`config.mk`:
```
export PLATFORM = ihp-sg13g2
export DESIGN_NAME = onewire_master_flat
export DESIGN_NICKNAME = d
export VERILOG_FILES = /design/src/rtl/onewire_master_if.sv /design/src/rtl/onewire_master.sv /design/src/flat_wrapper.sv
export SDC_FILE = /design/constraint.sdc
export NUM_CORES = 1
export LEC_CHECK = 0
export ABC_AREA = 1
export BUFFER_PORTS_ARGS = -buffer_cell sg13g2_buf_1
export CORE_MARGIN = 25
export CORE_UTILIZATION = 40
export CTS_CLUSTER_SIZE = 6
export DETAILED_ROUTE_END_ITERATION = 10
export GPL_ROUTABILITY_DRIVEN = 0
export REMOVE_ABC_BUFFERS = 1
export SYNTH_ARGS = -nofsm -noshare
export SYNTH_HDL_FRONTEND = slang
export SYNTH_SLANG_ARGS = --single-unit
```
`constraint.sdc`:
```
create_clock -name clk_2m4 -period 1.9 [get_ports clk_2m4]
set_input_delay 0.095 -clock clk_2m4 [delete_from_list [all_inputs] [get_ports clk_2m4]]
set_output_delay 0.095 -clock clk_2m4 [all_outputs]
set_load 0.005 [all_outputs]
```
`src/rtl/onewire_master_if.sv`:
```
// Command/response and pad bundle for the byte-level 1-Wire initiator.
//
// Handshake: a command transfers on a rising clk_2m4 edge where both
// cmd_valid and cmd_ready are high. cmd_ready is high only while the engine
// is idle, so cmd_valid raised while busy is dropped (never queued).
// rsp_valid is a single-cycle pulse with no back-pressure; rsp_rdata,
// rsp_presence and rsp_err are stable while it is high and hold afterwards.
// Pad: dq_ena=1 pulls DQ low, dq_ena=0 releases it; dq_out is always 0.
interface onewire_master_if;
  logic       cmd_valid;
  logic       cmd_ready;
  logic [1:0] cmd_op;
  logic [7:0] cmd_wdata;
  logic       rsp_valid;
  logic [7:0] rsp_rdata;
  logic       rsp_presence;
  logic       rsp_err;
  logic       busy;
  logic       dq_in;
  logic       dq_out;
  logic       dq_ena;

  // View of the 1-Wire initiator itself.
  modport master (
    input  cmd_valid, cmd_op, cmd_wdata, dq_in,
    output cmd_ready, rsp_valid, rsp_rdata, rsp_presence, rsp_err, busy,
    output dq_out, dq_ena
  );

  // View of the host issuing commands and of the pad/bus side.
  modport slave (
    output cmd_valid, cmd_op, cmd_wdata, dq_in,
    input  cmd_ready, rsp_valid, rsp_rdata, rsp_presence, rsp_err, busy,
    input  dq_out, dq_ena
  );
endinterface

```
`src/rtl/onewire_master.sv`:
```
// Byte-level 1-Wire bus initiator running from the 2.4 MHz system clock.
// Generates reset/presence, write-byte and read-byte sequences (LSB first)
// on an open-drain DQ pad. All timing parameters are in clk_2m4 cycles.
module onewire_master #(
  parameter int unsigned T_RSTL = 1152, // reset low time
  parameter int unsigned T_PDS  = 168,  // presence sample point after release
  parameter int unsigned T_RSTH = 1152, // recovery after reset low
  parameter int unsigned T_LOW1 = 14,   // low time for write-1 / read slots
  parameter int unsigned T_LOW0 = 144,  // low time for write-0 slots
  parameter int unsigned T_SAMP = 36,   // read sample point from slot start
  parameter int unsigned T_SLOT = 168   // full slot length
) (
  input  logic                    clk_2m4,
  input  logic                    owpo_rstn,
  onewire_master_if.master        bus,
  output logic [2:0]              state_o
);

  typedef enum logic [2:0] {
    ST_IDLE      = 3'd0,
    ST_RST_LOW   = 3'd1,
    ST_RST_WAIT  = 3'd2,
    ST_SLOT_LOW  = 3'd3,
    ST_SLOT_HIGH = 3'd4,
    ST_DONE      = 3'd5
  } state_e;

  localparam logic [1:0] OP_RESET   = 2'b00;
  localparam logic [1:0] OP_WRITE   = 2'b01;
  localparam logic [1:0] OP_READ    = 2'b10;
  localparam logic [1:0] OP_ILLEGAL = 2'b11;

  // Terminal counts: cnt_q equals these on the last cycle of each interval.
  localparam logic [10:0] RSTL_END = 11'(T_RSTL - 1);
  localparam logic [10:0] PDS_END  = 11'(T_PDS - 1);
  localparam logic [10:0] RSTH_END = 11'(T_RSTH - 1);
  localparam logic [10:0] LOW1_END = 11'(T_LOW1 - 1);
  localparam logic [10:0] LOW0_END = 11'(T_LOW0 - 1);
  localparam logic [10:0] SAMP_END = 11'(T_SAMP - 1);
  localparam logic [10:0] SLOT_END = 11'(T_SLOT - 1);

  state_e      state_q;
  logic [10:0] cnt_q;
  logic [2:0]  bitn_q;
  logic [7:0]  sr_q;
  logic [1:0]  op_q;
  logic        presence_q;
  logic        err_q;
  logic        dq_meta_q;
  logic        dq_s_q;
  logic        dq_ena_q;
  logic        rsp_valid_q;
  logic [7:0]  rsp_rdata_q;
  logic        rsp_presence_q;
  logic        rsp_err_q;

  logic        accept;
  logic [10:0] low_end_d;

  assign accept = bus.cmd_valid && (state_q == ST_IDLE);

  // A write-0 holds the bus low for the long interval; write-1 and read
  // slots only give the short start pulse.
  assign low_end_d = ((op_q == OP_WRITE) && !sr_q[0]) ? LOW0_END : LOW1_END;

  // Two-flop synchronizer for the asynchronous pad input; idle bus is high.
  always_ff @(posedge clk_2m4) begin
    if (!owpo_rstn) begin
      dq_meta_q <= 1'b1;
      dq_s_q    <= 1'b1;
    end else begin
      dq_meta_q <= bus.dq_in;
      dq_s_q    <= dq_meta_q;
    end
  end

  // Sequencer: state, counters, shift register and registered outputs.
  always_ff @(posedge clk_2m4) begin
    if (!owpo_rstn) begin
      state_q        <= ST_IDLE;
      cnt_q          <= '0;
      bitn_q         <= '0;
      sr_q           <= '0;
      op_q           <= OP_RESET;
      presence_q     <= 1'b0;
      err_q          <= 1'b0;
      dq_ena_q       <= 1'b0;
      rsp_valid_q    <= 1'b0;
      rsp_rdata_q    <= '0;
      rsp_presence_q <= 1'b0;
      rsp_err_q      <= 1'b0;
    end else begin
      cnt_q       <= cnt_q + 11'd1;
      rsp_valid_q <= 1'b0;
      // The pad follows the low-driving states one cycle later.
      dq_ena_q    <= (state_q == ST_RST_LOW) || (state_q == ST_SLOT_LOW);

      case (state_q)
        ST_IDLE: begin
          if (accept) begin
            op_q       <= bus.cmd_op;
            sr_q       <= bus.cmd_wdata;
            cnt_q      <= '0;
            bitn_q     <= '0;
            presence_q <= 1'b0;
            err_q      <= (bus.cmd_op == OP_ILLEGAL);
            case (bus.cmd_op)
              OP_RESET:          state_q <= ST_RST_LOW;
              OP_WRITE, OP_READ: state_q <= ST_SLOT_LOW;
              default:           state_q <= ST_DONE;
            endcase
          end
        end

        ST_RST_LOW: begin
          if (cnt_q == RSTL_END) begin
            state_q <= ST_RST_WAIT;
            cnt_q   <= '0;
          end
        end

        ST_RST_WAIT: begin
          if (cnt_q == PDS_END) begin
            presence_q <= ~dq_s_q;
          end
          if (cnt_q == RSTH_END) begin
            // Anything still holding DQ low at the end of recovery is a fault.
            err_q   <= ~dq_s_q;
            state_q <= ST_DONE;
            cnt_q   <= '0;
          end
        end

        ST_SLOT_LOW: begin
          // cnt_q keeps running: sample and slot-end points are measured
          // from the start of the slot, not from the release.
          if (cnt_q == low_end_d) begin
            state_q <= ST_SLOT_HIGH;
          end
        end

        ST_SLOT_HIGH: begin
          if ((op_q == OP_READ) && (cnt_q == SAMP_END)) begin
            sr_q <= {dq_s_q, sr_q[7:1]};
          end
          if (cnt_q == SLOT_END) begin
            if (op_q == OP_WRITE) begin
              sr_q <= {1'b0, sr_q[7:1]};
            end
            cnt_q <= '0;
            if (bitn_q == 3'd7) begin
              state_q <= ST_DONE;
            end else begin
              bitn_q  <= bitn_q + 3'd1;
              state_q <= ST_SLOT_LOW;
            end
          end
        end

        ST_DONE: begin
          rsp_valid_q    <= 1'b1;
          rsp_presence_q <= presence_q;
          rsp_err_q      <= err_q;
          if (op_q == OP_READ) begin
            rsp_rdata_q <= sr_q;
          end
          cnt_q   <= '0;
          state_q <= ST_IDLE;
        end

        default: begin
          state_q <= ST_IDLE;
          cnt_q   <= '0;
        end
      endcase
    end
  end

  assign bus.cmd_ready    = (state_q == ST_IDLE);
  assign bus.busy         = (state_q != ST_IDLE);
  assign bus.dq_out       = 1'b0;
  assign bus.dq_ena       = dq_ena_q;
  assign bus.rsp_valid    = rsp_valid_q;
  assign bus.rsp_rdata    = rsp_rdata_q;
  assign bus.rsp_presence = rsp_presence_q;
  assign bus.rsp_err      = rsp_err_q;
  assign state_o          = state_q;

endmodule

```
`src/flat_wrapper.sv`:
```
// flat-port wrapper written by rule: the top's interface ports become plain ports
module onewire_master_flat 
#(
  parameter int unsigned T_RSTL = 1152,                  
  parameter int unsigned T_PDS  = 168,                                        
  parameter int unsigned T_RSTH = 1152,                            
  parameter int unsigned T_LOW1 = 14,                                       
  parameter int unsigned T_LOW0 = 144,                               
  parameter int unsigned T_SAMP = 36,                                       
  parameter int unsigned T_SLOT = 168                      
)
  (clk_2m4, owpo_rstn, state_o, bus_cmd_valid, bus_cmd_op, bus_cmd_wdata, bus_dq_in, bus_cmd_ready, bus_rsp_valid, bus_rsp_rdata, bus_rsp_presence, bus_rsp_err, bus_busy, bus_dq_out, bus_dq_ena);
  onewire_master_if bus_i ();
  input  logic clk_2m4;
  input  logic owpo_rstn;
  output logic [2:0] state_o;
  input wire logic [$bits(bus_i.cmd_valid)-1:0] bus_cmd_valid;
  input wire logic [$bits(bus_i.cmd_op)-1:0] bus_cmd_op;
  input wire logic [$bits(bus_i.cmd_wdata)-1:0] bus_cmd_wdata;
  input wire logic [$bits(bus_i.dq_in)-1:0] bus_dq_in;
  output wire logic [$bits(bus_i.cmd_ready)-1:0] bus_cmd_ready;
  output wire logic [$bits(bus_i.rsp_valid)-1:0] bus_rsp_valid;
  output wire logic [$bits(bus_i.rsp_rdata)-1:0] bus_rsp_rdata;
  output wire logic [$bits(bus_i.rsp_presence)-1:0] bus_rsp_presence;
  output wire logic [$bits(bus_i.rsp_err)-1:0] bus_rsp_err;
  output wire logic [$bits(bus_i.busy)-1:0] bus_busy;
  output wire logic [$bits(bus_i.dq_out)-1:0] bus_dq_out;
  output wire logic [$bits(bus_i.dq_ena)-1:0] bus_dq_ena;
  assign bus_i.cmd_valid = bus_cmd_valid;
  assign bus_i.cmd_op = bus_cmd_op;
  assign bus_i.cmd_wdata = bus_cmd_wdata;
  assign bus_i.dq_in = bus_dq_in;
  assign bus_cmd_ready = bus_i.cmd_ready;
  assign bus_rsp_valid = bus_i.rsp_valid;
  assign bus_rsp_rdata = bus_i.rsp_rdata;
  assign bus_rsp_presence = bus_i.rsp_presence;
  assign bus_rsp_err = bus_i.rsp_err;
  assign bus_busy = bus_i.busy;
  assign bus_dq_out = bus_i.dq_out;
  assign bus_dq_ena = bus_i.dq_ena;
  onewire_master #(.T_RSTL(T_RSTL), .T_PDS(T_PDS), .T_RSTH(T_RSTH), .T_LOW1(T_LOW1), .T_LOW0(T_LOW0), .T_SAMP(T_SAMP), .T_SLOT(T_SLOT)) u_core (.clk_2m4(clk_2m4), .owpo_rstn(owpo_rstn), .bus(bus_i), .state_o(state_o));
endmodule
```
* Word-level counts from Yosys, hierarchy flattened *
Cells that the tools add are included.

storage, ports and cells
  register bits after elaboration = 43
  input port bits = 14
  output and inout port bits = 18
  logic and storage cells = 87

operators by class
  add/sub/neg operators = 2
  eq/ne operators = 22
  multiplexer cells = 29
  bitwise operators = 1
  reduce and logical (&&, ||, !) cells = 19

operator list
  cell                   count
  $pmux 11 s4            1
  $mux 8                 5
  $mux 11                3
  $mux 3                 9
  $pmux 8 s2             1
  $pmux 3 s5             1
  $pmux 3 s2             2
  $add 11x1->11 const B  1
  $eq 11x11->1           1
  $eq 11x11->1 const B   1
  $eq 11x6->1 const B    1
  $eq 11x8->1 const B    1
  $eq 3x3->1 const B     3
  $ne 2x1->1 const B     4
  $eq 2x2->1 const B     3
  $eq 3x2->1 const B     2
  $ne 2x2->1 const B     3
  $reduce_and 2->1       3
  $reduce_and 3->1       2
  $mux 1                 5
  $reduce_and 5->1       1
  $eq 2x1->1 const B     2
  $pmux 1 s2             2
  $reduce_and 4->1       1
  11 further kinds       15

* Depth between registers and ports, before layout *
Gate-level depths: netlist of run 1.

  depth after elaboration = 6
  depth in mapped cells = 11

* Worst setup path before layout of run 1 *
OpenSTA, ideal clock, no wires.

  path kind = reg2reg
  start point = register u_core.cnt_q[1]
  end point = register u_core.sr_q[6]
  data arrival time = 0.931 ns
  required time = 1.782 ns
  slack = 0.851 ns
  cell stages (with the launch flop) = 10
  period minus slack after synthesis = 1.049 ns
  path through = dfrbpq_1 > nand3_1 > nor2_2 > nand3_1 > nand2_2 > a21oi_2 > buf_8 > nand2b_2 > nand2_2 > nor2_2

between the ends
  word-level cells in the longest chain between the ends = 6

RTL lines
  what                      RTL line               text
  start: declaration        onewire_master.sv:43   logic [10:0] cnt_q;
  start signal: assignment  onewire_master.sv:93   cnt_q <= cnt_q + 11'd1;
  $eq 11x6->1               onewire_master.sv:143  if ((op_q == OP_READ) && (cnt_q == SAMP_END)) begin
  $logic_and 1x1->1         onewire_master.sv:143
  $mux 8                    onewire_master.sv:143
  $mux 8                    onewire_master.sv:147  if (op_q == OP_WRITE) begin
  $mux 8 *                  onewire_master.sv:146  if (cnt_q == SLOT_END) begin
  $pmux 8 s2 *              onewire_master.sv:98   case (state_q)
  end signal: assignment    onewire_master.sv:102  sr_q <= bus.cmd_wdata;
  end signal: assignment    onewire_master.sv:144  sr_q <= {dq_s_q, sr_q[7:1]};
  end signal: assignment    onewire_master.sv:148  sr_q <= {1'b0, sr_q[7:1]};
  end: declaration          onewire_master.sv:45   logic [7:0] sr_q;

Every way passes the cells marked *; elsewhere a longest branch is shown, timed or not.
A chain may end at the register's enable or synchronous reset.

* Worst setup path in the final report of run 1 *
  start point = register u_core.state_q[1] (netlist: u_core.state_o[1])
  end point = register u_core.sr_q[4]

between the ends
  word-level cells in the longest chain between the ends = 4

RTL lines
  what                               RTL line                                    text
  start: declaration                 onewire_master.sv:42                        state_e state_q;
  start signal: assignment           onewire_master.sv:80                        state_q <= ST_IDLE;
  start signal: assignment           onewire_master.sv:108                       OP_RESET: state_q <= ST_RST_LOW;
  start signal: assignment           onewire_master.sv:109                       OP_WRITE, OP_READ: state_q <= ST_SLOT_LOW;
  $logic_not 3->1                    onewire_master.sv:60, onewire_master.sv:98
  $logic_and 1x1->1                  onewire_master.sv:60                        assign accept = bus.cmd_valid && (state_q == ST_IDLE);
  $ne 2x1->1 (no source line)        -
  $reduce_and 2->1 (no source line)  -

Parallel ways exist; a longest one is shown, timed or not.

==> results of run 1 <==
## layout make-up
type | count | area (sq um)
inverter | 39 | 215.9
fill | 664 | 5532
tie | 44 | 319.3
sequential | 43 | 2107
clock inverter | 5 | 27.22
timing repair buffer | 39 | 283.0
clock buffer | 9 | 130.6
multi-input combinational | 211 | 1869
## worst max-delay path, cell delays in order (launching register included)
cell and delay [ns]:
dfrbpq_1 0.25, nor2_2 0.14, nand2_2 0.13, inv_2 0.05
nand2_2 0.11, inv_1 0.11, a21oi_2 0.11, buf_1 0.18
nand2b_1 0.07, nand2_1 0.05, nor2_1 0.05
## metrics by stage
stage / area (sq um) / total power, uW / hold WS (ns)
after global routing: 4952 / 2619 / 0.004737
after global placement: 4794 / 2097 / 0.2529
after floorplan: 4511 / 1922 / 0.1683
final: 4952 / 2477 / 0.01316
after detailed placement: 4794 / 2101 / 0.2517
after CTS: 4952 / 2495 / 0.004125
## sequential cells by signal (all words and copies together) (netlist names)
signal	count
u_core.bus.rsp_presence	1
u_core.dq_meta_q	1
u_core.presence_q	1
u_core.sr_q	8
u_core.bus.rsp_valid	1
u_core.bus.dq_ena	1
u_core.bus.rsp_err	1
u_core.dq_s_q	1
u_core.err_q	1
u_core.cnt_q	11
u_core.bitn_q	3
u_core.state_o	3
u_core.op_q	2
u_core.bus.rsp_rdata	8
## path summary, 6_finish.rpt
check / start / to / slack, ns / depth (start not counted)
max: u_core.state_o[1]$_SDFFE_PN0P_ / u_core.sr_q[4]$_SDFFE_PN0P_ / 0.52 / 10
min: bus_dq_in / u_core.dq_meta_q$_SDFF_PN1_ / 0.01 / 2
max reg2reg: u_core.state_o[1]$_SDFFE_PN0P_ / u_core.sr_q[4]$_SDFFE_PN0P_ / 0.52 / 10
min reg2reg: u_core.dq_meta_q$_SDFF_PN1_ / u_core.dq_s_q$_SDFF_PN1_ / 0.26 / 1
## layer usage
| layer | routed length, microns | GRT usage [%] | up-vias | share of wire [%] |
|---|---|---|---|---|
| Metal4 | 141 | 0 | 0 | 1.9 |
| Metal2 | 3997 | 10.96 | 862 | 54 |
| Metal1 | - | - | 1119 | - |
| Metal5 | 0 | 0 | - | 0 |
| Metal3 | 3204 | 7.172 | 27 | 44 |
## power by group through the flow
stage	Sequential (uW)	Combinational (uW)	Clock (uW)
floorplan	1470	448	0
global placement	1490	606	0
detailed placement	1490	608	0
CTS	1480	611	408
global route	1490	687	443
finish	1480	609	392
## cell usage in the layout (no fill, tap or decap), drive strengths merged
cell type and n:
buf 48, o21ai 17, xor2 2, and2 1
tiehi 43, a21oi 28, nor2b 7, dfrbpq 43
tielo 1, nor4 1, nand4 3, inv 44
nand2b 13, nand2 61, xnor2 1, nand3 10
nor3 22, nor2 45
## kinds of logic (layout without fill, tap and decap cells)
logic type             count (synthesis)  in the layout  share of synthesized area [%]
AND/OR/NAND/NOR                      163            163                          32.80
other                                  2             44                         0.3386
XOR/XNOR                               3              3                          1.016
AO/OA/AOI/OAI                         45             45                          9.776
buffers and inverters                 47             92                          6.940
flip-flops                            43             43                          49.13
==> impl_metrics.env, run 1 <==
export IMPL_wl_per_cell_microns=18.83
export IMPL_yosys_top_cells_area="dfrbpq_1 49%, nand2_1 8.5%, nor2_1 5.9%"
export IMPL_h_tree_depth=3
export IMPL_drive_gt1_share_pct=10.26
export IMPL_max_cap_violations=0
export IMPL_drv_fanout=0
export IMPL_drt_vias_per_instance=5.149
export IMPL_clock_fmax_mhz=726.8
export IMPL_worstPathRequired_ns=2.01
export IMPL_slew_headroom_pct=89.40
export IMPL_rsz0062_at_grt="no"
export IMPL_hold_viol=0
export IMPL_grt_usage_pct=4.428
export IMPL_final_setup_tns_ns=0
export IMPL_p_int_uw=1818
export IMPL_drt_wl_total_microns=7343
export IMPL_ir_drop_mv=5.580
export IMPL_synth_top_area_share_pct=49.13
export IMPL_dp_slack_ns=0.5474
export IMPL_initial_core_util_pct=40.90
export IMPL_row_count=27
export IMPL_ios=32
export IMPL_utilization_pct=47.23
export IMPL_grt_max_degree=9
export IMPL_arrival_ns=1.49
export IMPL_antenna_cells=0
export IMPL_final_cells=390
export IMPL_drtAntennaViolNets=0
export IMPL_numCtsBuffers=9
export IMPL_cts_resized=0
export IMPL_ys_seq_area_share_pct=49.13
export IMPL_die_x_microns=153.5
export IMPL_synthMostInstantiatedCell="nand2_1"
export IMPL_dp_cells=376
export IMPL_cts_tree="done"
export IMPL_drc=0
export IMPL_syn_area_per_cell_sq_um=14.15
export IMPL_antenna_found_initial=0
export IMPL_postCtsSetupRepairBufs=0
export IMPL_firstDrtPassIters=4
export IMPL_clk_latency_ns=0.23
export IMPL_min_period_ns=1.376
export IMPL_clock_skew_final_ns=0.004974
export IMPL_tap_cell_count=0
export IMPL_swShare_pct=26.57
export IMPL_grt_first_pass_wirelength_microns=11840
export IMPL_setup_violations=0
export IMPL_cts_buffer_depth=2
export IMPL_synthTopCellsByCount="50 x nand2_1, 43 x dfrbpq_1, 37 x inv_1, 35 x nor2_1, 26 x a21oi_1"
export IMPL_worst_pin_slew_ns=0.2657
export IMPL_worstSetupPathType="flip-flop to flip-flop"
export IMPL_clock_sinks=43
export IMPL_cts_hold_buf=0
export IMPL_p_leak_uw=0.3566
export IMPL_endpoint_kind="flip-flop"
export IMPL_die_area_sq_mm=0.02357
export IMPL_grt_pass1_vias=2018
export IMPL_outcome="finished clean"
export IMPL_vias=2008
export IMPL_p_sw_uw=658.2
export IMPL_syn_inst=303
export IMPL_slew_violations=0
export IMPL_yosysWarnings=1
export IMPL_port_buffers=30
export IMPL_powerDensity_mw_per_mm2=500.3
export IMPL_path_clk_slew_ns=0.05
export IMPL_fin_nets=401
export IMPL_die_h_microns=153.5
export IMPL_syn_area_sq_mm=0.004287
export IMPL_synth_ff_type="dfrbpq_1"
export IMPL_startpoint_type="flip-flop"
export IMPL_dp_final_hpwl_microns=5871
export IMPL_core_sq_mm=0.01048
export IMPL_yosys_area_top_type="dfrbpq_1"
export IMPL_drtIter0Drc=82
export IMPL_layout_setup_ws_ns=0.5241
export IMPL_p_clk_share_pct=15.8
export IMPL_clock_root_buffer="buf_4"
export IMPL_seq_power_share_pct=59.6
export IMPL_ys_ff_latch=43
export IMPL_fin_crit_sh_pct=72.42
export IMPL_worstPathMaxFanout=8
export IMPL_overflow=0
export IMPL_syn2layout_area_growth_pct=15.49
export IMPL_pwr_share_comb_pct=24.6
export IMPL_hold_path_class="input pin to flip-flop"
export IMPL_synth_cell_types=27
(Power assumes the default switching activity.)
==> run 2, diff against run 1 <==
Clock period 1.9 ns to 1.4 ns, I/O delays scaled along.
==> impl_metrics.env, run 2 (synthesis gave the netlist of run 1 again) <==
export IMPL_outcome="finished clean"
export IMPL_hold_viol=0
export IMPL_worst_pin_slew_ns=0.2487
export IMPL_grt_usage_pct=4.424
export IMPL_fin_area_sq_mm=0.005000
export IMPL_p_sw_uw=897.3
export IMPL_max_cap_violations=0
export IMPL_dr_wl_metal4_microns=173
export IMPL_firstDrtPassIters=4
export IMPL_tap_cell_count=0
export IMPL_slew_headroom_pct=90.08
export IMPL_endpoint_kind="flip-flop"
export IMPL_p_leak_uw=0.3536
export IMPL_worstPathMaxFanout=7
export IMPL_dp_final_hpwl_microns=5905
export IMPL_drt_wl_total_microns=7283
export IMPL_place_area_sq_mm=0.004824
export IMPL_clk_latency_ns=0.23
export IMPL_route_layer_metal2_wl_microns=3924
export IMPL_setup_violations=0
export IMPL_pwr_share_comb_pct=25.1
export IMPL_slew_violations=0
export IMPL_grt_first_pass_wirelength_microns=11730
export IMPL_rr_worst_depth=10
export IMPL_ir_drop_mv=6.975
export IMPL_drt_vias_per_instance=5.061
export IMPL_min_from="owpo_rstn"
export IMPL_vias=1999
export IMPL_routed_wl_metal3_microns=3184
export IMPL_fin_nets=406
export IMPL_clock_fmax_mhz=788.3
export IMPL_p_int_uw=2476
export IMPL_syn2layout_area_growth_pct=16.63
export IMPL_port_buffers=30
export IMPL_antenna_found_initial=0
export IMPL_largest_reg_flops=11
export IMPL_swShare_pct=26.60
export IMPL_ios=32
export IMPL_postCtsSetupRepairBufs=0
export IMPL_gr_max_usage_layer="Metal2"
export IMPL_overflow=0
export IMPL_hold_path_class="input pin to flip-flop"
export IMPL_antenna_cells=0
export IMPL_clock_skew_final_ns=0.003146
export IMPL_grtUsagemetal4_pct=0
export IMPL_rsz0062_at_grt="no"
export IMPL_wl_per_cell_microns=18.44
export IMPL_die_h_microns=153.5
export IMPL_powerDensity_mw_per_mm2=674.6
export IMPL_grt_metal2_usage_pct=11.21
export IMPL_regMostFlops="u_core.cnt_q"
export IMPL_layout_common_cells="50 x nand2_1, 43 x dfrbpq_1, 43 x tiehi"
export IMPL_hold_depth=3
export IMPL_startpoint_type="flip-flop"
export IMPL_die_x_microns=153.5
export IMPL_drtAntennaViolNets=0
export IMPL_p_clk_share_pct=15.5
export IMPL_fin_crit_sh_pct=90.61
export IMPL_core_sq_mm=0.01048
export IMPL_worstPathRequired_ns=1.51
export IMPL_path_clk_slew_ns=0.04
export IMPL_clock_root_buffer="buf_4"
export IMPL_die_area_sq_mm=0.02357
export IMPL_h_tree_depth=3
export IMPL_drc=0
export IMPL_drive_gt1_share_pct=10.63
export IMPL_drv_fanout=0
export IMPL_seq_power_share_pct=59.5
export IMPL_numCtsBuffers=9
export IMPL_startpoint="u_core.state_o[1]$_SDFFE_PN0P_"
export IMPL_grt_max_degree=9
export IMPL_row_count=27
export IMPL_initial_core_util_pct=40.90
export IMPL_drtIter0Drc=90
export IMPL_clock_sinks=43
export IMPL_utilization_pct=47.70
export IMPL_worstSetupPathType="flip-flop to flip-flop"
export IMPL_whs_ns=0.06302
export IMPL_final_setup_tns_ns=0
export IMPL_grt_pass1_vias=2004
export IMPL_final_common_cell="nand2_1"
export IMPL_reg2reg_from="u_core.state_o[1]$_SDFFE_PN0P_"
export IMPL_use_metal3_pct=6.965
export IMPL_cts_tree="done"
export IMPL_min_period_ns=1.268
export IMPL_arrival_ns=1.38
export IMPL_cts_buffer_depth=2
run 2: repair_timing:
action	CTS	global route
resized for setup	0	1
hold endpoints to repair	1	0
setup endpoints to repair	0	1
hold buffers	1	0
run 2: final cells by class:
type,count,area (sq um)
clock buffers,9,130.6
clock inverters,5,27.22
fillers,660,5483
inverters,39,217.7
multi-input cells,211,1869
flip-flops and latches,43,2107
tie cells,44,319.3
repair buffers,44,330.2
run 2: per-layer routing:
metal / vias up / part of all wire, %
Metal4: 0 / 2.4
Metal5: - / 0
Metal3: 31 / 44
Metal2: 837 / 54
Metal1: 1131 / -
run 2: critical path, stage by stage, from the launching register on:
cell	delay, ns
dfrbpq_1	0.24
nor2_2	0.12
nand2_2	0.13
inv_2	0.06
nand2_2	0.11
inv_1	0.10
a21oi_2	0.09
buf_2	0.14
nand2b_1	0.05
nand2_1	0.05
nor2_1	0.05
run 2: power groups by stage:
stage | Sequential, uW | Clock [uW] | Combinational (uW)
2_1_floorplan | 2000 | 0 | 608
3_3_place_gp | 2020 | 0 | 834
3_5_place_dp | 2030 | 0 | 839
4_1_cts | 2000 | 550 | 845
5_1_grt | 2020 | 596 | 958
6_report | 2010 | 523 | 845
run 2: final timing paths:
path	end	slack [ns]
max	u_core.sr_q[4]$_SDFFE_PN0P_	0.13
min	u_core.bus.rsp_rdata[2]$_SDFFE_PN0P_	0.06
max reg2reg	u_core.sr_q[4]$_SDFFE_PN0P_	0.13
min reg2reg	u_core.dq_s_q$_SDFF_PN1_	0.27
run 2: stage by stage:
stage | instances | power, uW | setup WS (ns)
floorplan | 337 | 2608 | 0.1054
global placement | 380 | 2857 | 0.1581
detailed placement | 380 | 2866 | 0.1462
CTS | 395 | 3400 | 0.1274
global route | 395 | 3578 | 0.007290
finish | 395 | 3373 | 0.1315
